This design was run with a modified .lib file in place of the original IHP SG13G2 PDK's. Gate delays, capacitances and power were changed (see the excerpt below), so these are not the results of the original IHP SG13G2. The PDK's .lef, .gds and wire RC files are unchanged.

--- src/rtl/spi_ram_burst.sv ---
// Command-driven RAM with single-word writes and zero-latency burst reads.
// Define SPI_RAM_AUTOINC_EN to advance the addresses after every access.
module spi_ram_burst #(
  parameter int unsigned MEM_WIDTH = 8,
  parameter int unsigned ADDR_SIZE = 8,
  parameter int unsigned MEM_DEPTH = 256
) (
  input  logic                 clk,
  input  logic                 rst_n,
  input  logic [MEM_WIDTH+1:0] din,
  input  logic                 rx_valid,
  output logic [MEM_WIDTH-1:0] dout,
  output logic                 tx_valid,
  output logic                 busy,
  output logic                 cmd_drop
);

`ifdef SPI_RAM_AUTOINC_EN
  localparam bit AutoInc = 1'b1;
`else
  localparam bit AutoInc = 1'b0;
`endif

  typedef enum logic [0:0] {StIdle, StBurst} state_e;

  state_e               state_q;
  logic [ADDR_SIZE-1:0] waddr_q;
  logic [ADDR_SIZE-1:0] raddr_q;
  logic [ADDR_SIZE-1:0] count_q;
  logic [MEM_WIDTH-1:0] mem [MEM_DEPTH];

  logic [1:0]           opcode;
  logic [ADDR_SIZE-1:0] arg;
  logic                 accept;
  logic                 wr_en;
  logic [MEM_WIDTH-1:0] rd_word;

  assign opcode  = din[MEM_WIDTH+1:MEM_WIDTH];
  assign arg     = din[ADDR_SIZE-1:0];
  assign accept  = rx_valid && !busy;
  assign wr_en   = accept && (opcode == 2'b01) && (32'(waddr_q) < MEM_DEPTH);
  // Addresses beyond the populated depth read as zero.
  assign rd_word = (32'(raddr_q) < MEM_DEPTH) ? mem[raddr_q] : '0;

  function automatic logic [ADDR_SIZE-1:0] adv(input logic [ADDR_SIZE-1:0] a);
    if (32'(a) == MEM_DEPTH - 1) return '0;
    return a + ADDR_SIZE'(1);
  endfunction

  // Storage has no reset; contents survive rst_n.
  always_ff @(posedge clk) begin
    if (wr_en) mem[waddr_q] <= din[MEM_WIDTH-1:0];
  end

  always_ff @(posedge clk or negedge rst_n) begin
    if (!rst_n) begin
      state_q  <= StIdle;
      waddr_q  <= '0;
      raddr_q  <= '0;
      count_q  <= '0;
      dout     <= '0;
      tx_valid <= 1'b0;
      busy     <= 1'b0;
      cmd_drop <= 1'b0;
    end else begin
      tx_valid <= 1'b0;
      cmd_drop <= 1'b0;
      case (state_q)
        StIdle: begin
          if (accept) begin
            unique case (opcode)
              2'b00: waddr_q <= arg;
              2'b01: begin
                if (AutoInc) waddr_q <= adv(waddr_q);
              end
              2'b10: raddr_q <= arg;
              2'b11: begin
                // First word leaves on the same edge that accepts the command.
                dout     <= rd_word;
                tx_valid <= 1'b1;
                if (AutoInc) raddr_q <= adv(raddr_q);
                if (arg != '0) begin
                  state_q <= StBurst;
                  busy    <= 1'b1;
                  count_q <= arg;
                end
              end
            endcase
          end
        end
        StBurst: begin
          cmd_drop <= rx_valid;
          dout     <= rd_word;
          tx_valid <= 1'b1;
          if (AutoInc) raddr_q <= adv(raddr_q);
          count_q  <= count_q - ADDR_SIZE'(1);
          if (count_q == ADDR_SIZE'(1)) begin
            state_q <= StIdle;
            busy    <= 1'b0;
          end
        end
        default: state_q <= StIdle;
      endcase
    end
  end

endmodule

--- config.mk ---
export PLATFORM = ihp-sg13g2
export DESIGN_NAME = spi_ram_burst
export DESIGN_NICKNAME = d
export VERILOG_FILES = /design/src/rtl/spi_ram_burst.sv
export SDC_FILE = /design/constraint.sdc
export NUM_CORES = 2
export LEC_CHECK = 0
export BUFFER_PORTS_ARGS = -buffer_cell sg13g2_buf_2
export CELL_PAD_IN_SITES_DETAIL_PLACEMENT = 1
export CELL_PAD_IN_SITES_GLOBAL_PLACEMENT = 1
export CORE_MARGIN = 24
export CORE_UTILIZATION = 35
export DETAILED_ROUTE_END_ITERATION = 6
export GPL_TIMING_DRIVEN = 0
export LIB_FILES = /design/modified/sg13g2_stdcell_typ_1p20V_25C.lib
export PLACE_DENSITY = 0.6
export RECOVER_POWER = 100
export SETUP_SLACK_MARGIN = 0.5
export SYNTH_ARGS = -nofsm -noshare
export SYNTH_HDL_FRONTEND = slang
export SYNTH_SLANG_ARGS = --single-unit
--- constraint.sdc ---
create_clock -name clk -period 3.68 [get_ports clk]
set_clock_uncertainty 0.2 [all_clocks]
set_input_delay 0.184 -clock clk [delete_from_list [all_inputs] [get_ports clk]]
set_output_delay 0.184 -clock clk [all_outputs]
set_load 0.005 [all_outputs]
--- ihp-sg13g2_excerpts/config.mk ---
# From ihp-sg13g2/config.mk (excerpt)
# A value set with ?= is a default, which the design's own settings replace.
export DONT_USE_CELLS += \
sg13g2_lgcp_1 \
sg13g2_sighold \
sg13g2_slgcp_1 \
sg13g2_dfrbp_2
export IO_PLACER_V ?= Metal2
export IO_PLACER_H ?= Metal3
export MIN_ROUTING_LAYER    ?= Metal2
export MAX_ROUTING_LAYER    ?= Metal5
--- ihp-sg13g2_excerpts/tech.lef ---
# From ihp-sg13g2/lef/sg13g2_tech.lef (excerpt)
LAYER Metal1
  TYPE ROUTING ;
  DIRECTION HORIZONTAL ;
  PITCH 0.42 ;
  WIDTH 0.16 ;
END Metal1
LAYER Metal2
  TYPE ROUTING ;
  DIRECTION VERTICAL ;
  PITCH 0.48 ;
  WIDTH 0.20 ;
END Metal2
LAYER Metal3
  TYPE ROUTING ;
  DIRECTION HORIZONTAL ;
  PITCH 0.42 ;
  WIDTH 0.20 ;
END Metal3
LAYER Metal4
  TYPE ROUTING ;
  DIRECTION VERTICAL ;
  PITCH 0.48 ;
  WIDTH 0.20 ;
END Metal4
LAYER Metal5
  TYPE ROUTING ;
  DIRECTION HORIZONTAL ;
  PITCH 0.42 ;
  WIDTH 0.20 ;
END Metal5
# From ihp-sg13g2/lef/sg13g2_stdcell.lef (excerpt)
SITE CoreSite
  CLASS CORE ;
  SIZE 0.48 BY 3.78 ;
END CoreSite
--- ihp-sg13g2_excerpts/setRC.tcl ---
# From ihp-sg13g2/setRC.tcl (excerpt)
# kohm/um and pF/um, for estimates until the routed wires are extracted.
set_layer_rc -layer Metal2 -resistance 2.53519E-03 -capacitance 1.69121E-04
set_layer_rc -layer Metal3 -resistance 1.54329E-03 -capacitance 1.82832E-04
set_layer_rc -layer Metal4 -resistance 6.31424E-04 -capacitance 1.66454E-04
set_layer_rc -layer Metal5 -resistance 6.84051E-04 -capacitance 8.57431E-05
set_wire_rc -signal -resistance 2.07259E-03 -capacitance 1.73072E-04
set_wire_rc -clock -resistance 2.48603E-03 -capacitance 1.44812E-04
--- ihp-sg13g2_excerpts/modified/cells.lib ---
/* Modified .lib (not the original IHP SG13G2 values) */
/* Excerpt of the modified library that the flow read. Cells: for some kinds of gate, the type with
   the most total area after synthesis. It also covers part of the worst setup path after synthesis.
   Delay tables are given for some arcs of that path, cut to the rows and columns near its slews and
   loads. Where several tables fit an arc's edges, the slowest sets its delay; tables that set no
   delay on this path are left out. Further tables are examples, with their first few index points
   only. Everything else is left out. */
/* /design/modified/sg13g2_stdcell_typ_1p20V_25C.lib (modified) */
library (sg13g2_stdcell_typ_1p20V_25C) {
  delay_model : table_lookup;
  capacitive_load_unit (1,pf);
  leakage_power_unit : "1pW";
  time_unit : "1ns";
  voltage_unit : "1V";
  input_threshold_pct_fall : 50;
  input_threshold_pct_rise : 50;
  nom_voltage : 1.2;
  output_threshold_pct_fall : 50;
  output_threshold_pct_rise : 50;
  slew_lower_threshold_pct_fall : 20;
  slew_lower_threshold_pct_rise : 20;
  slew_upper_threshold_pct_fall : 80;
  slew_upper_threshold_pct_rise : 80;
  power_lut_template (POWER_7x7ds1) {
    variable_1 : input_transition_time;
    variable_2 : total_output_net_capacitance;
  }
  lu_table_template (TIMING_DELAY_7x7ds1) {
    variable_1 : input_net_transition;
    variable_2 : total_output_net_capacitance;
  }
  power_lut_template (passive_POWER_7x1ds1) {
    variable_1 : input_transition_time;
  }
  cell (sg13g2_a221oi_1) {
    area : 14.5152;
    cell_leakage_power : 276.248;
    pin (Y) {
      direction : "output";
      function : "!((A1*A2)+(B1*B2)+C1)";
      max_capacitance : 0.3;
      timing () {
        related_pin : "B2";
        timing_sense : negative_unate;
        timing_type : combinational;
        when : "(A1 * !A2 * B1 * !C1)";
        cell_rise (TIMING_DELAY_7x7ds1) {
          index_1 ("0.0186, 0.0966");
          index_2 ("0.001, 0.0234, 0.039");
          values ( \
            "0.122363, 0.349866, 0.506334", \
            "0.155344, 0.384853, 0.541701" \
          );
        }
      }
    }
    pin (A1) {
      direction : "input";
      capacitance : 0.0026699;
    }
    pin (A2) {
      direction : "input";
      capacitance : 0.00270222;
    }
    pin (B1) {
      direction : "input";
      capacitance : 0.00263208;
    }
    pin (B2) {
      direction : "input";
      capacitance : 0.00271853;
    }
    pin (C1) {
      direction : "input";
      capacitance : 0.00257031;
    }
  }
  cell (sg13g2_and2_1) {
    area : 9.072;
    cell_leakage_power : 331.64;
    pin (X) {
      direction : "output";
      function : "(A*B)";
      max_capacitance : 0.3;
      timing () {
        related_pin : "A";
        timing_sense : positive_unate;
        timing_type : combinational;
        cell_rise (TIMING_DELAY_7x7ds1) {
          index_1 ("0.0186, 0.0966");
          index_2 ("0.001, 0.0234, 0.039");
          values ( \
            "0.0543639, 0.110767, 0.146604", \
            "0.0807595, 0.137961, 0.173735" \
          );
        }
      }
    }
    pin (A) {
      direction : "input";
      capacitance : 0.00259341;
    }
    pin (B) {
      direction : "input";
      capacitance : 0.00258684;
    }
  }
  cell (sg13g2_buf_1) {
    area : 7.2576;
    cell_leakage_power : 180.92;
    pin (X) {
      direction : "output";
      function : "A";
      max_capacitance : 0.3;
    }
    pin (A) {
      direction : "input";
      capacitance : 0.00178808;
    }
  }
  cell (sg13g2_buf_8) {
    area : 23.5872;
    pin (X) {
      direction : "output";
      function : "A";
      max_capacitance : 2.4;
      timing () {
        related_pin : "A";
        timing_sense : positive_unate;
        timing_type : combinational;
        cell_rise (TIMING_DELAY_7x7ds1) {
          index_1 ("0.0186, 0.0966, 0.174");
          index_2 ("0.001, 0.1872");
          values ( \
            "0.0363158, 0.0836622", \
            "0.060891, 0.109002", \
            "0.0768794, 0.126266" \
          );
        }
      }
    }
    pin (A) {
      direction : "input";
      capacitance : 0.00676697;
    }
  }
  cell (sg13g2_dfrbpq_1) {
    area : 48.9888;
    cell_leakage_power : 699.407;
    pin (Q) {
      direction : "output";
      function : "IQ";
      max_capacitance : 0.3;
      timing () {
        related_pin : "CLK";
        timing_sense : non_unate;
        timing_type : rising_edge;
        cell_rise (TIMING_DELAY_7x7ds1) {
          index_1 ("0.0186, 0.0966, 0.174");
          index_2 ("0.001, 0.0234, 0.039");
          values ( \
            "0.117234, 0.166167, 0.198654", \
            "0.145412, 0.194776, 0.227351", \
            "0.164664, 0.213938, 0.246503" \
          );
        }
      }
    }
    pin (CLK) {
      direction : "input";
      capacitance : 0.00224344;
      internal_power () {
        rise_power (passive_POWER_7x1ds1) {
          index_1 ("0.0186, 0.0966, 0.174");
          values ( \
            "0.0140294, 0.0135388, 0.0135724" \
          );
        }
      }
    }
    pin (D) {
      direction : "input";
      capacitance : 0.00114989;
    }
    pin (RESET_B) {
      direction : "input";
      capacitance : 0.00412019;
    }
    ff (IQ,IQN) {
      clear : "RESET_B'";
      clocked_on : "CLK";
      next_state : "D";
    }
  }
  cell (sg13g2_inv_1) {
    area : 5.4432;
    cell_leakage_power : 150.578;
    pin (Y) {
      direction : "output";
      function : "!(A)";
      max_capacitance : 0.3;
      timing () {
        related_pin : "A";
        timing_sense : negative_unate;
        timing_type : combinational;
        cell_rise (TIMING_DELAY_7x7ds1) {
          index_1 ("0.0186, 0.0966");
          index_2 ("0.001, 0.0234, 0.039");
          values ( \
            "0.0150122, 0.0619747, 0.09354", \
            "0.0290784, 0.0929867, 0.12581" \
          );
        }
      }
    }
    pin (A) {
      direction : "input";
      capacitance : 0.0028101;
    }
  }
  cell (sg13g2_mux2_1) {
    area : 18.144;
    cell_leakage_power : 455.727;
    pin (X) {
      direction : "output";
      function : "(!S*A0)+(S*A1)";
      max_capacitance : 0.3;
      internal_power () {
        related_pin : "S";
        rise_power (POWER_7x7ds1) {
          index_1 ("0.0186, 0.0966");
          index_2 ("0.001, 0.0234");
          values ( \
            "0.00916754, 0.00955194", \
            "0.00907528, 0.0094402" \
          );
        }
      }
    }
    pin (A0) {
      direction : "input";
      capacitance : 0.00236347;
    }
    pin (A1) {
      direction : "input";
      capacitance : 0.00245192;
    }
    pin (S) {
      direction : "input";
      capacitance : 0.00429276;
    }
  }
  cell (sg13g2_mux4_1) {
    area : 38.1024;
    pin (X) {
      direction : "output";
      function : "(A0*(!S0*!S1))+(A1*(S0*!S1))+(A2*(!S0*S1))+(A3*(S0*S1))";
      max_capacitance : 0.3;
      timing () {
        related_pin : "A3";
        timing_sense : positive_unate;
        timing_type : combinational;
        cell_fall (TIMING_DELAY_7x7ds1) {
          index_1 ("0.0186, 0.0966, 0.174");
          index_2 ("0.001, 0.0234");
          values ( \
            "0.202542, 0.298057", \
            "0.238629, 0.333978", \
            "0.268032, 0.364025" \
          );
        }
      }
    }
    pin (A0) {
      direction : "input";
      capacitance : 0.00236504;
    }
    pin (A1) {
      direction : "input";
      capacitance : 0.00234578;
    }
    pin (A2) {
      direction : "input";
      capacitance : 0.00236389;
    }
    pin (A3) {
      direction : "input";
      capacitance : 0.00241639;
    }
    pin (S0) {
      direction : "input";
      capacitance : 0.00701146;
    }
    pin (S1) {
      direction : "input";
      capacitance : 0.00426534;
    }
  }
  cell (sg13g2_nand2_1) {
    area : 7.2576;
    cell_leakage_power : 154.367;
    pin (Y) {
      direction : "output";
      function : "!(A*B)";
      max_capacitance : 0.3;
      timing () {
        related_pin : "A";
        timing_sense : negative_unate;
        timing_type : combinational;
        cell_fall (TIMING_DELAY_7x7ds1) {
          index_1 ("0.0186, 0.0966, 0.174");
          index_2 ("0.001, 0.0234, 0.039");
          values ( \
            "0.0277374, 0.114211, 0.172852", \
            "0.0486967, 0.152351, 0.211763", \
            "0.0605109, 0.185102, 0.248575" \
          );
        }
      }
      internal_power () {
        related_pin : "B";
        rise_power (POWER_7x7ds1) {
          index_1 ("0.0186, 0.0966");
          index_2 ("0.001, 0.0234");
          values ( \
            "0.00178388, 0.0019188", \
            "0.00164437, 0.00179431" \
          );
        }
      }
    }
    pin (A) {
      direction : "input";
      capacitance : 0.00317452;
    }
    pin (B) {
      direction : "input";
      capacitance : 0.00327593;
    }
  }
  cell (sg13g2_nor2_1) {
    area : 7.2576;
    cell_leakage_power : 95.362;
    pin (Y) {
      direction : "output";
      function : "!(A+B)";
      max_capacitance : 0.3;
      timing () {
        related_pin : "A";
        timing_sense : negative_unate;
        timing_type : combinational;
        cell_rise (TIMING_DELAY_7x7ds1) {
          index_1 ("0.0186, 0.0966, 0.174");
          index_2 ("0.001, 0.0234");
          values ( \
            "0.0260077, 0.107209", \
            "0.0406786, 0.126505", \
            "0.0486502, 0.143342" \
          );
        }
      }
    }
    pin (A) {
      direction : "input";
      capacitance : 0.00361841;
    }
    pin (B) {
      direction : "input";
      capacitance : 0.00347368;
    }
  }
  cell (sg13g2_o21ai_1) {
    area : 9.072;
    cell_leakage_power : 182.362;
    pin (Y) {
      direction : "output";
      function : "!((A1+A2)*B1)";
      max_capacitance : 0.3;
      timing () {
        related_pin : "A1";
        timing_sense : negative_unate;
        timing_type : combinational;
        cell_rise (TIMING_DELAY_7x7ds1) {
          index_1 ("0.0186, 0.0966, 0.174");
          index_2 ("0.001, 0.0234, 0.039");
          values ( \
            "0.0768677, 0.257171, 0.380632", \
            "0.109651, 0.294437, 0.418223", \
            "0.130967, 0.32633, 0.450569" \
          );
        }
      }
    }
    pin (A1) {
      direction : "input";
      capacitance : 0.00269724;
    }
    pin (A2) {
      direction : "input";
      capacitance : 0.00267248;
    }
    pin (B1) {
      direction : "input";
      capacitance : 0.0025677;
    }
  }
  cell (sg13g2_or2_1) {
    area : 9.072;
    cell_leakage_power : 173.491;
    pin (X) {
      direction : "output";
      function : "(A+B)";
      max_capacitance : 0.3;
      timing () {
        related_pin : "A";
        timing_sense : positive_unate;
        timing_type : combinational;
        cell_rise (TIMING_DELAY_7x7ds1) {
          index_1 ("0.0186, 0.0966");
          index_2 ("0.001, 0.0234");
          values ( \
            "0.037202, 0.0807451", \
            "0.0617301, 0.105618" \
          );
        }
      }
    }
    pin (A) {
      direction : "input";
      capacitance : 0.00237;
    }
    pin (B) {
      direction : "input";
      capacitance : 0.00220524;
    }
  }
  cell (sg13g2_tiehi) {
    area : 7.2576;
    cell_leakage_power : 90.5831;
    pin (L_HI) {
      direction : "output";
      function : "1";
    }
  }
  cell (sg13g2_xnor2_1) {
    area : 14.5152;
    cell_leakage_power : 257.092;
    pin (Y) {
      direction : "output";
      function : "!(A^B)";
      max_capacitance : 0.3;
      timing () {
        related_pin : "A";
        timing_sense : non_unate;
        timing_type : combinational;
        cell_rise (TIMING_DELAY_7x7ds1) {
          index_1 ("0.0186, 0.0966, 0.174");
          index_2 ("0.001, 0.0234, 0.039");
          values ( \
            "0.0576599, 0.1976, 0.292928", \
            "0.0868541, 0.231698, 0.327412", \
            "0.10499, 0.261149, 0.35769" \
          );
        }
      }
    }
    pin (A) {
      direction : "input";
      capacitance : 0.00511583;
    }
    pin (B) {
      direction : "input";
      capacitance : 0.00463036;
    }
  }
}
Results with the modified .lib:
* After elaboration in Yosys (flattened, before gate mapping)
Memory sizes are Yosys's and may differ from the RTL's.
Cells that the tools add are included.
** Storage, ports and cells
- Register bits after elaboration :: 36
- RAM bits :: 2048
- Output and inout port bits :: 11
- Memories :: 1
** Memories
- mem :: words 256, bits a word 8, read ports 1, clocked after memory_dff 0, write ports 1, RTL line 30 : logic [MEM_WIDTH-1:0] mem [MEM_DEPTH];
** Cells by class
- Add/sub/neg operators :: 1
- Equal/unequal tests :: 8
- Multiplexer cells :: 23
- Bitwise gates (word level) :: 1
- Reduce and logical (&&, ||, !) cells :: 10
** Operator list (count)
- $mux W8 :: 5
- $pmux W8 S2 :: 2
- $mux W1 :: 13
- $reduce_and A3 Y1 :: 3
- $eq A8 B1 Y1 const B :: 1
- $reduce_bool A8 Y1 :: 1
- $sub A8 B1 Y8 const B :: 1
- $pmux W1 S2 :: 3
- $eq A2 B2 Y1 const B :: 2
- $ne A2 B1 Y1 const B :: 2
- $ne A2 B2 Y1 const B :: 2
- $reduce_and A4 Y1 :: 1
- $eq A2 B1 Y1 const B :: 1
- $logic_and A1 B1 Y1 :: 2
- $logic_not A2 Y1 :: 1
- $reduce_and A2 Y1 :: 1
- $logic_not A1 Y1 :: 1
- $not A1 Y1 :: 1

* Longest topological paths before layout
- Depth in word-level cells :: 5
- Mapped depth :: 14
- Gate-level depth less buffers :: 8

* Worst setup path after synthesis
No wires, ideal clock.
- Path type :: reg2reg
- Start point :: register raddr_q[2]
- End point :: register dout[3]
- Data arrival time :: 1.233 ns
- Slack :: 2.155 ns
- Stages on the path, launching flop included :: 9
- Path buffers :: 3
- Clock period less this slack :: 1.525 ns
- Cells stage by stage :: dfrbpq_1 -> buf_16 -> buf_8 -> buf_4 -> mux4_1 -> mux4_1 -> mux4_1 -> a221oi_1 -> nand2_1
** Between the ends
- Cells in the longest elaborated chain, start to end :: 4
** Ends and longest elaborated chain
- start: declaration :: RTL line 28 : logic [ADDR_SIZE-1:0] raddr_q;
- start signal: assignment :: RTL line 76 : 2'b10: raddr_q <= arg;
- start signal: assignment :: RTL line 81 : if (AutoInc) raddr_q <= adv(raddr_q);
- start signal: assignment :: RTL line 95 : if (AutoInc) raddr_q <= adv(raddr_q);
- $mem_v2 Z256 W8 *
- $mux W8 :: RTL line 71 : unique case (opcode)
- $mux W8 :: RTL line 70 : if (accept) begin
- $pmux W8 S2 * :: RTL line 68 : case (state_q)
- end signal: assignment :: RTL line 79 : dout <= rd_word;
- end signal: assignment :: RTL line 93 : dout <= rd_word;
- end: declaration :: RTL line 12 : output logic [MEM_WIDTH-1:0] dout,
Every way passes the cells marked *; elsewhere a longest branch is shown, timed or not. The select of a mux whose other input is x is not followed.
A chain may end at the register's enable or synchronous reset.

* Worst setup path after layout
- Start point :: register raddr_q[4]
- End point :: register dout[2]
Same word-level chain as after synthesis.

* Use of the excerpt's cells after synthesis
** Instances and area
- dfrbpq_1 :: count 2084, area 102092.7 µm²
- mux2_1 :: count 1603, area 29084.8 µm²
- mux4_1 :: count 557, area 21223.0 µm²
- nand2_1 :: count 849, area 6161.7 µm²
- o21ai_1 :: count 617, area 5597.4 µm²
- buf_1 :: count 368, area 2670.8 µm²
- buf_8 :: count 40, area 943.5 µm²
- a221oi_1 :: count 41, area 595.1 µm²
- nor2_1 :: count 73, area 529.8 µm²
- and2_1 :: count 36, area 326.6 µm²
- or2_1 :: count 10, area 90.7 µm²
- inv_1 :: count 12, area 65.3 µm²
- xnor2_1 :: count 3, area 43.5 µm²
- tiehi :: count 1, area 7.3 µm²
- other types (21) :: count 688, area 7393.7 µm²
- all cells :: count 6982, area 176826.0 µm²

* Slew, load and delay along the worst setup path after synthesis
No wires, ideal clock.
** Start of the path
- Path type :: reg2reg
- Launch clock arrival :: 0.0000 ns
** Arc by arc
- dfrbpq_1 :: arc CLK to Q, transitions rise to rise, input slew 0.0000 ns, fanout 1, output load 0.0137 pF, cell delay 0.1382 ns
- buf_16 :: arc A to X, transitions rise to rise, input slew 0.0494 ns, fanout 7, output load 0.0661 pF, cell delay 0.0545 ns
- buf_8 :: arc A to X, transitions rise to rise, input slew 0.0205 ns, fanout 8, output load 0.0522 pF, cell delay 0.0499 ns
- buf_4 :: arc A to X, transitions rise to rise, input slew 0.0255 ns, fanout 9, output load 0.0658 pF, cell delay 0.0829 ns
- mux4_1 :: arc S0 to X, transitions rise to fall, input slew 0.0525 ns, fanout 1, output load 0.0024 pF, cell delay 0.2561 ns
- mux4_1 :: arc A3 to X, transitions fall to fall, input slew 0.0432 ns, fanout 1, output load 0.0024 pF, cell delay 0.2198 ns
- mux4_1 :: arc A3 to X, transitions fall to fall, input slew 0.0433 ns, fanout 1, output load 0.0027 pF, cell delay 0.2210 ns
- a221oi_1 :: arc B2 to Y, transitions fall to rise, input slew 0.0445 ns, fanout 1, output load 0.0032 pF, cell delay 0.1560 ns
- nand2_1 :: arc A to Y, transitions rise to fall, input slew 0.1265 ns, fanout 1, output load 0.0012 pF, cell delay 0.0540 ns
** At the end point
- Data arrival time :: 1.2325 ns
- Data required time :: 3.3872 ns
- Slack :: 2.1547 ns

Results with the modified .lib:
==> impl_metrics.prom <==
# TYPE chip_impl_metric gauge
chip_impl_info{name="final_common_cell",value="sg13g2_dfrbpq_1"} 1
chip_impl_metric{name="synth_largest_type_area_fraction",unit="%"} 57.74
chip_impl_info{name="worstSetupPathType",value="register to register"} 1
chip_impl_metric{name="share_of_final_layout_standard_cells_stronger_than_drive_strength_1",unit="%"} 6.858
chip_impl_metric{name="routed-via-count",unit=""} 70130
chip_impl_metric{name="wl_per_cell",unit="um"} 67.55
chip_impl_info{name="rr_endpoint",value="dout[2]"} 1
chip_impl_metric{name="final_net_count",unit=""} 10120
chip_impl_metric{name="timing.final.max_slew_violations",unit=""} 0
chip_impl_metric{name="critical_path_peak_fanout",unit=""} 8
chip_impl_metric{name="power_share_of_the_combinational_group",unit="%"} 21.6
chip_impl_metric{name="clock_sink_count",unit=""} 2084
chip_impl_metric{name="min_period",unit="ns"} 3.415
chip_impl_info{name="holdCritStartpoint",value="mem[146][7]"} 1
chip_impl_info{name="rr_startpoint",value="raddr_q[4]"} 1
chip_impl_info{name="tritoncts",value="done"} 1
chip_impl_metric{name="report.final.setup_viol",unit=""} 0
chip_impl_metric{name="max-clock-path-buffers",unit=""} 4
chip_impl_metric{name="irDropWorstVdd",unit="V"} 0.02110
chip_impl_metric{name="p_per_area",unit="nW/um2"} 424.3
chip_impl_metric{name="postSynthRegisterBits",unit=""} 2084
chip_impl_metric{name="pin_count_of_the_biggest_net_entering_global_routing",unit=""} 17
chip_impl_metric{name="syn_to_final_growth",unit="%"} 21.28
chip_impl_info{name="worstPathCellList",value="buf_2 > buf_2 > buf_1 > buf_4 > buf_2 > buf_4 > buf_1 > buf_4 > buf_1 > buf_2 > buf_2 > nand3_1 > nand4_1 > a21oi_1 > nor3_1 > nor3_1"} 1
chip_impl_metric{name="switching_power",unit="mW"} 17.21
chip_impl_info{name="grt_setup_unrepaired",value="true"} 1
chip_impl_metric{name="post-route-drc-count",unit=""} 0
chip_impl_metric{name="max_h_tree_level",unit=""} 6
chip_impl_metric{name="drv_fanout",unit=""} 2
chip_impl_metric{name="cts_made_buffers",unit=""} 342
chip_impl_metric{name="groute.usage.overall",unit="%"} 14.84
chip_impl_info{name="clock-root-buffer",value="sg13g2_buf_16"} 1
chip_impl_metric{name="setup-tns-final",unit="ns"} 0
chip_impl_info{name="crit_slowest_cell",value="sg13g2_buf_1"} 1
chip_impl_metric{name="seqPwrFrac",unit="%"} 43.6
chip_impl_metric{name="mappedNetlistArea",unit="um2"} 176800
chip_impl_info{name="crit_path_start_kind",value="register"} 1
chip_impl_metric{name="leakagePower",unit="nW"} 29130
chip_impl_metric{name="final_core_utilization",unit="%"} 42.71
chip_impl_info{name="synth_flop_cell",value="sg13g2_dfrbpq_1"} 1
chip_impl_metric{name="metal4WireLength",unit="um"} 46640
chip_impl_metric{name="routedLengthmetal2",unit="um"} 303200
chip_impl_metric{name="synthCells",unit=""} 6982
chip_impl_metric{name="tightestPinTransition",unit="ns"} 0.8565
chip_impl_info{name="synth.top_cells.by_area",value="sg13g2_dfrbpq_1 (58%), sg13g2_mux2_1 (16%), sg13g2_mux4_1 (12%)"} 1
chip_impl_metric{name="i_o_pin_total",unit=""} 24
chip_impl_metric{name="cp.arrival",unit="ns"} 3.42
chip_impl_info{name="synth_top_cell_by_area",value="sg13g2_dfrbpq_1"} 1
chip_impl_metric{name="synth_sequential_area_ratio",unit="%"} 57.74
chip_impl_metric{name="clock.fmax",unit="MHz"} 292.8
chip_impl_metric{name="clk_pin_slew",unit="ns"} 0.02
chip_impl_metric{name="chip_height",unit="um"} 758.8
chip_impl_metric{name="slowest_delay",unit="ns"} 0.43
chip_impl_metric{name="tap_cells",unit=""} 0
chip_impl_metric{name="cp_data_required_time",unit="ns"} 3.68
chip_impl_metric{name="p_int",unit="mW"} 73.75
chip_impl_metric{name="drt-pass1-iter-count",unit=""} 7
chip_impl_metric{name="fraction_of_power_spent_switching_nets",unit="%"} 18.92
chip_impl_metric{name="drt_iter0_markers",unit=""} 6316
chip_impl_metric{name="globalRoute.totalOverflow",unit=""} 0
chip_impl_metric{name="clockPowerShare",unit="%"} 34.8
chip_impl_metric{name="placementRows",unit=""} 187
chip_impl_info{name="hold-path-endpoint",value="mem[146][7]"} 1
chip_impl_metric{name="postSynthAreaPerCell",unit="um2"} 25.33
chip_impl_metric{name="worstPathBufferInverterCount",unit=""} 11
chip_impl_info{name="most_frequent_cells_in_the_layout",value="sg13g2_dfrbpq_1 (2084), sg13g2_tiehi (2048), sg13g2_mux2_1 (1603)"} 1
chip_impl_metric{name="wirelength",unit="um"} 684300
chip_impl_metric{name="globalplace.congestion",unit=""} 0.5148
chip_impl_info{name="worst_path_dominant_cell_family",value="buffers and inverters"} 1
chip_impl_metric{name="die_w",unit="um"} 758.8
chip_impl_metric{name="hold_depth",unit=""} 2
chip_impl_info{name="end_kind",value="register"} 1
chip_impl_metric{name="initial_core_util",unit="%"} 35.21
chip_impl_metric{name="final_report_hold_violation_count",unit=""} 0
chip_impl_info{name="run_status",value="finished with violations"} 1
chip_impl_metric{name="worst_slew_margin_rel",unit="%"} 65.84
chip_impl_metric{name="wire_length_of_the_first_global_routing_pass",unit="um"} 865500
chip_impl_metric{name="metal3RoutedLength",unit="um"} 322700
chip_impl_metric{name="antenna_found_initial",unit=""} 31
chip_impl_metric{name="clkLatencyLatePin",unit="ns"} 0.29
chip_impl_metric{name="synth.lib_cells_used.distinct",unit=""} 35
chip_impl_metric{name="r2r_slack",unit="ns"} 0.26
chip_impl_metric{name="port_buffers",unit=""} 13
chip_impl_info{name="path_common_cell",value="sg13g2_buf_2"} 1
chip_impl_metric{name="via_count_of_the_first_global_routing_pass",unit=""} 71070
chip_impl_metric{name="floorplan.die_area",unit="um2"} 575800
chip_impl_metric{name="ys_warn_count",unit=""} 1
chip_impl_metric{name="rr_worst_depth",unit=""} 16
chip_impl_metric{name="routed_via_density",unit=""} 6.923
chip_impl_metric{name="dp.final_hpwl",unit="um"} 538000
chip_impl_info{name="timing.hold.worst.class",value="register to register"} 1
chip_impl_metric{name="dpl_cell_area",unit="um2"} 197000
chip_impl_metric{name="cap_violations",unit=""} 0
chip_impl_metric{name="final_antenna_net_count",unit=""} 0
chip_impl_metric{name="core_area",unit="um2"} 502200
chip_impl_metric{name="post-route-cell-area",unit="um2"} 214400
chip_impl_info{name="failed_checks",value="max-fanout violations"} 1
chip_impl_metric{name="share_of_the_cycle_needed_by_the_critical_path_after_routing",unit="%"} 92.81
==> tightest hold or removal path, cell delays in order, from the launching register on <==
cell	delay (ns)
sg13g2_dfrbpq_1	0.13
sg13g2_nand2_1	0.03
sg13g2_o21ai_1	0.04
==> what timing repair did <==
item,CTS,global route
resized for setup,224,54
setup buffers,5,10
pin swaps,14,20
setup endpoints to repair,12,7
hold buffers,9,0
hold endpoints to repair,20,0
==> worst max path at each step <==
| stage | cells past startpoint | start | slack, ns | to |
|---|---|---|---|---|
| after floorplan | 8 | raddr_q[2] | 2.15 | dout[3] |
| after global placement | 10 | raddr_q[3] | 0.19 | dout[1] |
| after detailed placement | 18 | raddr_q[1] | -1.68 | dout[1] |
| after CTS | 10 | raddr_q[1] | 0.48 | dout[1] |
| after global routing | 16 | raddr_q[4] | 0.28 | dout[2] |
| final | 16 | raddr_q[4] | 0.26 | dout[2] |
==> power by group through the flow <==
stage	clock, mW	sequential, mW	combinational, mW
floorplan	0	39.8	9.43
global placement	0	39.9	16.5
detailed placement	0	39.9	18.6
CTS	31.4	39.7	19.2
global route	32.3	39.7	20.0
finish	31.6	39.7	19.7
==> cell families (layout without fill, tap and decap cells) <==
kind of cell	Yosys count	after routing	synth area share [%]
AO/OA/AOI/OAI	772	772	4.140
XOR/XNOR	5	5	0.04104
buffers and inverters	821	1911	4.696
flip-flops	2084	2084	57.74
multiplexers	2160	2160	28.45
other	1	2059	0.004104
AND/OR/NAND/NOR	1139	1139	4.931
==> layer usage <==
metal | part of all wire (%) | GRT usage (%)
Metal5 | 1.7 | 0.7836
Metal2 | 44 | 31.38
Metal3 | 47 | 25.62
Metal4 | 6.8 | 2.090
==> registers in the layout (all words and copies together) (netlist names) <==
name,flops
mem,2048
count_q,8
dout,8
cmd_drop,1
tx_valid,1
waddr_q,8
busy,1
raddr_q,8
state_q,1
==> final cells by class <==
cell class                 instances  area [um2]
antenna                           11       59.88
buffer                           808        8252
clock buffer                     359       16230
fill                           31370      287700
inverter                          13       74.39
multi-input combinational       4076       66440
sequential                      2084      102100
tie                             2048       14860
timing repair buffer             731        6439
==> metrics by stage <==
step,total power [mW],hold WS [ns],setup WS [ns],cells
global route,92.02,0.03433,0.2829,10120
finish,90.99,0.02267,0.2646,10130
detailed placement,58.49,0.02155,-1.682,9736
CTS,90.34,0.006749,0.4799,10110
global placement,56.36,0.01568,0.1906,9042
floorplan,49.22,0.003638,2.155,9029
==> synth_stat cells (40+ instances only) <==
cell type	n
sg13g2_mux4_1	557
sg13g2_buf_8	40
sg13g2_o21ai_1	617
sg13g2_buf_4	115
sg13g2_dfrbpq_1	2084
sg13g2_buf_1	368
sg13g2_a21oi_1	64
sg13g2_nor2_1	73
sg13g2_nand2b_1	71
sg13g2_a221oi_1	41
sg13g2_nand2_1	849
sg13g2_buf_2	275
sg13g2_mux2_1	1603
sg13g2_a22oi_1	47
Note: power is estimated with default switching activity, not from simulation.
